**src/rtl/rmii_tx_framer.sv**
```systemverilog
// 100 Mb/s RMII transmit framer: preamble, SFD, payload, zero pad, FCS and inter-frame gap as LSB-first dibits.
// FCS generation is compiled in when RMII_TX_FCS_EN is defined; otherwise software supplies the FCS in the payload.
module rmii_tx_framer #(
    parameter int PREAMBLE_BYTES  = 7,
    parameter int MIN_FRAME_BYTES = 60,
    parameter int IFG_BYTES       = 12
) (
    input  logic       clk_rmii,
    input  logic       rst_ni,
    input  logic [7:0] s_data,
    input  logic       s_valid,
    input  logic       s_last,
    output logic       s_ready,
    output logic [1:0] txd,
    output logic       tx_en,
    output logic       busy,
    output logic       frame_done,
    output logic       underrun
);
    localparam int PRE_CYC = PREAMBLE_BYTES * 4;
    localparam int IFG_CYC = IFG_BYTES * 4;
    localparam int CNT_MAX = (PRE_CYC > IFG_CYC) ? ((PRE_CYC > 16) ? PRE_CYC : 16)
                                                 : ((IFG_CYC > 16) ? IFG_CYC : 16);
    localparam int CNT_W   = $clog2(CNT_MAX + 1);
    // The IDLE cycle that launches the next preamble is the final gap cycle.
    localparam int IFG_STATE_CYC = (IFG_CYC > 1) ? IFG_CYC - 1 : 1;

    localparam logic [CNT_W-1:0] PRE_LAST = CNT_W'(PRE_CYC - 1);
    localparam logic [CNT_W-1:0] IFG_LAST = CNT_W'(IFG_STATE_CYC - 1);
    localparam logic [CNT_W-1:0] FCS_LAST = CNT_W'(15);
    localparam logic [15:0]      MIN_B    = 16'(MIN_FRAME_BYTES);

`ifdef RMII_TX_FCS_EN
    typedef enum logic [2:0] {S_IDLE, S_PRE, S_SFD, S_DATA, S_PAD, S_FCS, S_IFG} state_t;
    localparam state_t S_TAIL = S_FCS;
    localparam bit     FCS_EN = 1'b1;
`else
    typedef enum logic [2:0] {S_IDLE, S_PRE, S_SFD, S_DATA, S_PAD, S_IFG} state_t;
    localparam state_t S_TAIL = S_IFG;
    localparam bit     FCS_EN = 1'b0;
`endif

    state_t           state, state_n;
    logic [CNT_W-1:0] cnt, cnt_n;
    logic [1:0]       dib, dib_n;
    logic [7:0]       byte_q, byte_n;
    logic             last_q, last_n;
    logic [15:0]      bcnt, bcnt_n;
    logic             fetch;
    logic [1:0]       txd_p0;
    logic             txen_p0, done_p0, urun_p0;

    function automatic logic [15:0] sat_inc(input logic [15:0] v);
        return (v < MIN_B) ? v + 16'd1 : v;
    endfunction

`ifdef RMII_TX_FCS_EN
    logic        crc_init, crc_en, bad_q;
    logic [31:0] crc_q, fcs_word;

    function automatic logic [31:0] crc_dibit(input logic [31:0] c, input logic [1:0] d);
        logic [31:0] r;
        r = c;
        for (int i = 0; i < 2; i++)
            r = (r[0] ^ d[i]) ? ((r >> 1) ^ 32'hEDB88320) : (r >> 1);
        return r;
    endfunction

    assign crc_init = (state == S_IDLE) && s_valid;
    assign crc_en   = (state == S_DATA) || (state == S_PAD);
    // A truncated frame carries the raw CRC so the receiver discards it.
    assign fcs_word = bad_q ? crc_q : ~crc_q;

    always_ff @(posedge clk_rmii) begin
        if (crc_init)
            crc_q <= 32'hFFFF_FFFF;
        else if (crc_en)
            crc_q <= crc_dibit(crc_q, txd_p0);
    end

    always_ff @(posedge clk_rmii or negedge rst_ni) begin
        if (!rst_ni)
            bad_q <= 1'b0;
        else if (crc_init)
            bad_q <= 1'b0;
        else if (urun_p0)
            bad_q <= 1'b1;
    end
`endif

    assign busy = (state != S_IDLE);

    always_comb begin
        state_n = state;
        cnt_n   = cnt;
        dib_n   = dib;
        byte_n  = byte_q;
        last_n  = last_q;
        bcnt_n  = bcnt;
        fetch   = 1'b0;
        s_ready = 1'b0;
        txd_p0  = 2'b00;
        txen_p0 = 1'b0;
        done_p0 = 1'b0;
        urun_p0 = 1'b0;
        case (state)
            S_IDLE: begin
                if (s_valid) begin
                    state_n = S_PRE;
                    cnt_n   = '0;
                    last_n  = 1'b0;
                    bcnt_n  = '0;
                end
            end
            S_PRE: begin
                txen_p0 = 1'b1;
                txd_p0  = 2'b01;
                if (cnt == PRE_LAST) begin
                    state_n = S_SFD;
                    cnt_n   = '0;
                    dib_n   = '0;
                end else begin
                    cnt_n = cnt + 1'b1;
                end
            end
            S_SFD: begin
                txen_p0 = 1'b1;
                txd_p0  = (dib == 2'd3) ? 2'b11 : 2'b01;
                dib_n   = dib + 2'd1;
                fetch   = (dib == 2'd3);
            end
            S_DATA: begin
                txen_p0 = 1'b1;
                txd_p0  = byte_q[{dib, 1'b0} +: 2];
                dib_n   = dib + 2'd1;
                if (dib == 2'd3) begin
                    if (!last_q) begin
                        fetch = 1'b1;
                    end else if (bcnt < MIN_B) begin
                        state_n = S_PAD;
                    end else begin
                        state_n = S_TAIL;
                        cnt_n   = '0;
                        done_p0 = !FCS_EN;
                    end
                end
            end
            S_PAD: begin
                txen_p0 = 1'b1;
                dib_n   = dib + 2'd1;
                if (dib == 2'd3) begin
                    bcnt_n = sat_inc(bcnt);
                    if (sat_inc(bcnt) >= MIN_B) begin
                        state_n = S_TAIL;
                        cnt_n   = '0;
                        done_p0 = !FCS_EN;
                    end
                end
            end
`ifdef RMII_TX_FCS_EN
            S_FCS: begin
                txen_p0 = 1'b1;
                txd_p0  = fcs_word[{cnt[3:0], 1'b0} +: 2];
                if (cnt == FCS_LAST) begin
                    state_n = S_IFG;
                    cnt_n   = '0;
                    done_p0 = 1'b1;
                end else begin
                    cnt_n = cnt + 1'b1;
                end
            end
`endif
            S_IFG: begin
                if (cnt >= IFG_LAST)
                    state_n = S_IDLE;
                else
                    cnt_n = cnt + 1'b1;
            end
            default: state_n = S_IDLE;
        endcase

        // Byte request on the last dibit of SFD or of the previous byte.
        if (fetch) begin
            s_ready = 1'b1;
            if (s_valid) begin
                byte_n  = s_data;
                last_n  = s_last;
                bcnt_n  = sat_inc(bcnt);
                state_n = S_DATA;
            end else begin
                urun_p0 = 1'b1;
                state_n = S_TAIL;
                cnt_n   = '0;
            end
        end
    end

    // Output stage: registered dibit, enable and status pulses.
    always_ff @(posedge clk_rmii or negedge rst_ni) begin
        if (!rst_ni) begin
            state      <= S_IDLE;
            cnt        <= '0;
            dib        <= '0;
            last_q     <= 1'b0;
            bcnt       <= '0;
            txd        <= 2'b00;
            tx_en      <= 1'b0;
            frame_done <= 1'b0;
            underrun   <= 1'b0;
        end else begin
            state      <= state_n;
            cnt        <= cnt_n;
            dib        <= dib_n;
            last_q     <= last_n;
            bcnt       <= bcnt_n;
            txd        <= txd_p0;
            tx_en      <= txen_p0;
            frame_done <= done_p0;
            underrun   <= urun_p0;
        end
    end

    always_ff @(posedge clk_rmii) begin
        byte_q <= byte_n;
    end

endmodule
```
**config.mk**
```make
export PLATFORM = asap7
export DESIGN_NAME = rmii_tx_framer
export DESIGN_NICKNAME = d
export VERILOG_FILES = /design/src/rtl/rmii_tx_framer.sv
export SDC_FILE = /design/constraint.sdc
export NUM_CORES = 1
export LEC_CHECK = 0
export ABC_AREA = 1
export BUFFER_PORTS_ARGS = -buffer_cell BUFx2_ASAP7_75t_R
export CAP_MARGIN = 20
export CORE_ASPECT_RATIO = 1.5
export CORE_UTILIZATION = 55
export CORNER = WC
export DETAILED_ROUTE_END_ITERATION = 7
export PLACE_DENSITY = 0.85
export SYNTH_ARGS = -nofsm -noshare
export SYNTH_HDL_FRONTEND = slang
export SYNTH_SLANG_ARGS = --single-unit
```
**constraint.sdc**
```tcl
# times in ps, capacitances in fF
create_clock -name clk_rmii -period 410 [get_ports clk_rmii]
set_clock_uncertainty 10 [all_clocks]
set_input_delay 82 -clock clk_rmii [delete_from_list [all_inputs] [get_ports clk_rmii]]
set_output_delay 82 -clock clk_rmii [all_outputs]
set_load 0.5 [all_outputs]
```
==> flow_summary.json, run 1 <==
{
  "clk_pin_slew_ps": 56,
  "synth.top_cell.area_share": 0.318,
  "clk_latency_ps": 81,
  "synth_top_area_cell": "DFFASRHQNx1",
  "gr-total-overflow": 0,
  "diodes": 0,
  "p_leak_nw": 609,
  "routed_via_density": 5.79,
  "die_height_um": 12.4,
  "path_max_fanout": 4,
  "rows": 38,
  "fmax_mhz": 2190,
  "drive_gt1_frac": 0.418,
  "cts_sinks": 41,
  "setup_tns_ps": -638,
  "power_density_nw_per_um2": 10300,
  "maxCapViolCount": 0,
  "nets": 463,
  "cts-buffers-inserted": 5,
  "post-route-drc-count": 0,
  "min_path_type": "in -> reg",
  "synth_cell_type_count": 32,
  "critical_path_class": "reg -> reg",
  "die_w_um": 8.91,
  "rsz0062_at_grt": "yes",
  "ctsHoldBuffers": 0,
  "startpoint_type": "register",
  "dieArea_sq_um": 110,
  "ios": 19,
  "synth.most_common_cell": "INVx1",
  "ys_top_cells_by_area": "DFFASRHQNx1, NOR2x1, AO21x1",
  "cts_buffer_depth": 2,
  "fp.coreArea_sq_um": 70.4,
  "fill_cells": 305,
  "yosysSeqAreaShare": 0.377,
  "yosysWarnings": 1,
  "max-vdd-ir-drop_mv": 2.47,
  "dr.pass1.iters": 3,
  "slew_violations": 0,
  "synth_seq_cells": 41,
  "cts_tree": "done",
  "netlist_top_cells_count": "INVx1, DFFASRHQNx1, NOR2x1, AO21x1, NAND2x1",
  "avgSynthCellArea_sq_um": 0.131,
  "drtIter0Drc": 34,
  "async_reset_ff_frac": 0.805,
  "period_needed_ps": 456,
  "finalHoldViolCount": 0,
  "grt_pass1_wl_um": 1290,
  "start_util": 0.559,
  "crit_path_end_kind": "register",
  "wl_per_cell_um": 1.48,
  "hpwl_um": 598,
  "ant_nets": 0,
  "ys.flop_type": "DFFASRHQNx1",
  "cts.htree.levels": 2,
  "violations": "setup timing",
  "setup_viol": 25,
  "relSlewSlack": 0.317,
  "routed_wirelength_um": 783,
  "synthToLayoutAreaGrowth_pct": 32.9,
  "cp.arrival_ps": 498,
  "required_ps": 452,
  "root_buffer": "BUFx2",
  "fin_util": 0.743,
  "fin_ws_ps": -46.4,
  "routed-via-count": 3056,
  "worst_pin_slew_ps": 219,
  "status": "finished, violations left",
  "io_buffers": 18,
  "finalCritPeriodShare": 1.11,
  "grt_max_degree": 34,
  "grtUsageTotal": 0.0921,
  "netlist_area_sq_um": 39.3,
  "pre_cts_ws_ps": -38.9,
  "grt_pass1_vias": 2995,
  "place.gp.congestion": 0.574,
  "p_total_mw": 0.536,
  "whs_ps": 11.8,
  "synthCells": 301
}
per-layer routing:
metal	global-route usage	vias up	routed length [um]	part of all wire
M5	0.0251	0	20	0.026
M2	0.170	1678	242	0.31
M7	0	-	0	0
M3	0.228	138	469	0.60
M6	0	0	0	0
M1	-	1220	-	-
M4	0.0175	20	50	0.064
power breakdown:
part           total (mW)  switching [mW]  internal (mW)
sequential          0.133          0.0163          0.116
clock              0.0478          0.0289         0.0188
combinational       0.356           0.183          0.173
critical path, stage by stage (launching register included):
cell	delay (ps)
DFFASRHQNx1	130
NOR2x1	48
NAND2x2	30
XOR2x1	43
NAND2x1	24
AOI21x1	17
NAND2x1	20
AOI21x1	36
AND2x4	46
AOI21x1	21
area by class of cell:
type                            instances  area [sq um]  share of cell area
Clock buffer                            7         0.612              0.0117
Clock inverter                          1        0.0729             0.00139
Inverter                               50          2.48              0.0474
Multi-Input combinational cell        199          21.4               0.409
Sequential cell                        41          14.8               0.284
Tap cell                               76          2.22              0.0424
Tie cell                               33          1.44              0.0276
Timing Repair Buffer                  121          9.23               0.177
flip-flops by register name, indices dropped and copies added, names as in the netlist:
name,count
underrun,1
state,3
last_q,1
dib,2
txd,2
bcnt,16
tx_en,1
frame_done,1
cnt,6
byte_q,8
cell usage in the layout (no fill, tap or decap), types with 16 or more instances in the layout:
cell         count
OAI21x1         16
AOI21x1         19
DFFASRHQNx1     33
BUFx2          103
TIEHIx1         33
INVx1           38
NOR2x1          29
NAND2x1         26
AO21x1          29
BUFx3           23
stage by stage:
stage	cells	area [sq um]
after floorplan	333	40.8
after global placement	496	49.2
after detailed placement	496	49.2
after CTS	521	51.7
after global routing	528	52.3
final	528	52.3
cell families after synthesis:
family	Yosys count	synth area share
xor gates and xnor gates	9	0.0374
buffers and inverters	60	0.0864
DFF	41	0.377
other	1	0.00111
and+or+nand+nor	112	0.286
AOI/OAI and AO/OA	78	0.212
final timing paths:
path,from,endpoint,slack [ps],cells past startpoint
worst max register to register,bcnt[2],cnt[5],-46,9
worst min-delay path,s_last,last_q,12,2
min in group asynchronous,rst_ni,bcnt[15],24,1
worst min register to register,byte_q[1],byte_q[1],86,2
worst max-delay path,bcnt[2],cnt[5],-46,9
max in group asynchronous,rst_ni,cnt[4],314,1
timing repair:
action	4_1_cts	5_1_grt
pin swaps	16	19
gates resized for setup	18	0
setup endpoints to repair	25	26
setup buffers	18	8
hold endpoints to repair	0	0
Power figures use the tool's default switching activity.
==> run 2, diff against run 1 <==
- ABC_AREA: 1 -> not set
- CORE_UTILIZATION: 55 -> 54
- PLACE_DENSITY: 0.85 -> 0.84
==> run 2 against run 1 <==
Compared with the run above:
- the run still ends with setup timing unresolved
- critical path depth shrank 3
- setup slack gained 21 ps
- non-clock buffer count shrank 41
- flip-flop and latch count is the same
- sequential power grew 5%
- worst hold slack gained 1.6 ps
- clock power grew 59%
- largest cell class unchanged
- sequential share of layout area grew 4.9 points
- die area shrank 8.3%
- via count shrank 13%
- cell area shrank 15%
- routed wire length shrank 12%
==> flow_summary.json, run 2 <==
{
  "slew_violations": 0,
  "fmax_mhz": 2300,
  "synth_cell_type_count": 33,
  "grt_max_degree": 34,
  "place.gp.congestion": 0.580,
  "ctsHoldBuffers": 0,
  "yosysWarnings": 1,
  "finalCritPeriodShare": 1.06,
  "required_ps": 457,
  "instances_no_fill": 428,
  "fill_cells": 314,
  "start_util": 0.550,
  "synth_top_area_cell": "DFFASRHQNx1",
  "largest_reg_flops": 16,
  "switching_share": 0.377,
  "grt_pass1_vias": 2540,
  "gr-total-overflow": 0,
  "maxCapViolCount": 0,
  "clkPwrFrac": 0.134,
  "setup_tns_ps": -289,
  "drive_gt1_frac": 0.416,
  "finalHoldViolCount": 0,
  "fin_ws_ps": -25.2,
  "final_common_cell": "BUFx2",
  "cts_tree": "done",
  "startpoint_type": "register",
  "min_path_type": "in -> reg",
  "seqPwrFrac": 0.246,
  "cts-buffers-inserted": 5,
  "p_sw_mw": 0.214,
  "p_int_mw": 0.353,
  "drtIter0Drc": 62,
  "rsz0062_at_grt": "yes",
  "clk_latency_ps": 84,
  "dp.cells": 401,
  "worst_pin_slew_ps": 226,
  "m2_length_um": 209,
  "die_w_um": 8.54,
  "dieArea_sq_um": 101,
  "cts_sinks": 41,
  "die_height_um": 11.8,
  "p_leak_nw": 479,
  "synth.most_common_cell": "DFFASRHQNx1",
  "wl_per_cell_um": 1.62,
  "hpwl_um": 514,
  "ios": 19,
  "cts_buffer_depth": 2,
  "path_max_fanout": 8,
  "max-vdd-ir-drop_mv": 3.11,
  "regMostFlops": "bcnt",
  "async_reset_ff_frac": 0.805,
  "ys.flop_type": "DFFASRHQNx1",
  "ant_nets": 0,
  "crit_path_end_kind": "register",
  "root_buffer": "BUFx2",
  "synthToLayoutAreaGrowth_pct": 28.7,
  "relSlewSlack": 0.293,
  "largest_registers": "bcnt: 16 flops, byte_q: 8 flops, cnt: 6 flops",
  "critical_path_class": "reg -> reg",
  "nets": 367,
  "io_buffers": 18,
  "netlist_top_cells_count": "DFFASRHQNx1, INVx1, NAND2x1, OA21x2, AO21x1",
  "setup_viol": 15,
  "fp.coreArea_sq_um": 63.0,
  "synthCells": 256,
  "clk_pin_slew_ps": 59,
  "ys_top_cells_by_area": "DFFASRHQNx1, DFFHQNx1, OA21x2",
  "p_total_mw": 0.567,
  "netlist_area_sq_um": 34.7,
  "grt_pass1_wl_um": 1120,
  "violations": "setup timing",
  "synth.top_cell.area_share": 0.361,
  "routed-via-count": 2673,
  "status": "finished, violations left",
  "diodes": 0,
  "routed_wirelength_um": 692,
  "power_density_nw_per_um2": 12700,
  "dr.pass1.iters": 3,
  "fin_util": 0.708,
  "avgSynthCellArea_sq_um": 0.135,
  "post-route-drc-count": 0,
  "cts.htree.levels": 2,
  "routed_via_density": 6.25,
  "wl_m4_um": 49,
  "synth_seq_cells": 41,
  "cp.arrival_ps": 482,
  "rows": 36,
  "yosysSeqAreaShare": 0.428,
  "layout_common_cells": "BUFx2, DFFASRHQNx1, TIEHIx1",
  "wl_m3_um": 409,
  "period_needed_ps": 435,
  "whs_ps": 13.4,
  "combPwrFrac": 0.620,
  "grtUsageTotal": 0.0890
}
==> run 2: cell types whose count changed in the layout (fill, tap and decap cells not counted), sizes merged, moves of 13 or more <==
| cell | delta |
|---|---|
| AOI21 | -16 |
| BUF | -40 |
| INV | -20 |
| NAND2 | -16 |
| NOR2 | -17 |
| OA21 | +13 |
| OA211 | +14 |
==> run 2: area by class of cell <==
| type | count | area (sq um) | share of cell area |
|---|---|---|---|
| flip-flops and latches | 41 | 14.8 | 0.333 |
| clock buffers | 8 | 1.21 | 0.0271 |
| inverters | 31 | 1.41 | 0.0317 |
| multi-input cells | 163 | 17.2 | 0.386 |
| tie cells | 33 | 1.44 | 0.0324 |
| well taps | 72 | 2.10 | 0.0471 |
| repair buffers | 80 | 6.40 | 0.143 |
==> run 2: repair_timing <==
action	in CTS	in global routing
setup endpoints to repair	12	24
setup buffers	12	8
cloned	1	0
pin swaps	16	11
resized for setup	12	12
==> run 2: logic make-up (layout without fill, tap and decap cells) <==
logic type | after synthesis | in the layout | share of synthesized area
and+or+nand+nor | 87 | 87 | 0.234
AOI/OAI and AO/OA | 72 | 72 | 0.232
buffers and inverters | 51 | 119 | 0.0866
DFF | 41 | 41 | 0.428
xor gates and xnor gates | 4 | 4 | 0.0185
other | 1 | 33 | 0.00126
==> run 2: stage by stage <==
step	area, sq um	setup WS [ps]
2_1_floorplan	36.5	-69.8
3_3_place_gp	41.2	-12.4
3_5_place_dp	41.2	-14.0
4_1_cts	43.7	-23.1
5_1_grt	44.6	-31.8
6_report	44.6	-25.2
==> run 2: layer usage <==
metal  GRT usage  part of all wire
M4        0.0197             0.071
M7             0                 0
M6             0                 0
M2         0.168              0.30
M5        0.0323             0.035
M3         0.209              0.59
==> run 2: final timing paths <==
| check | from | endpoint | slack [ps] | cells past startpoint |
|---|---|---|---|---|
| setup / recovery | dib[0] | bcnt[4] | -25 | 6 |
| hold / removal | s_last | last_q | 13 | 2 |
| setup reg to reg | dib[0] | bcnt[4] | -25 | 6 |
| hold reg to reg | bcnt[13] | bcnt[13] | 75 | 1 |
| max in group asynchronous | rst_ni | bcnt[1] | 312 | 1 |
| min in group asynchronous | rst_ni | underrun | 17 | 1 |
==> run 2: critical path, stage by stage (launching register included) <==
cell and delay (ps):
DFFASRHQNx1 102, OR2x2 46, BUFx3 32, OR5x1 89, OAI21x1 41, AND4x1 60, AO21x1 27
==> run 2: power groups by stage <==
stage               clock network [mW]  registers [mW]  logic [mW]
floorplan                            0           0.147       0.260
global placement                     0           0.143       0.302
detailed placement                   0           0.143       0.307
CTS                             0.0765           0.139       0.334
global route                    0.0788           0.141       0.366
finish                          0.0759           0.139       0.352
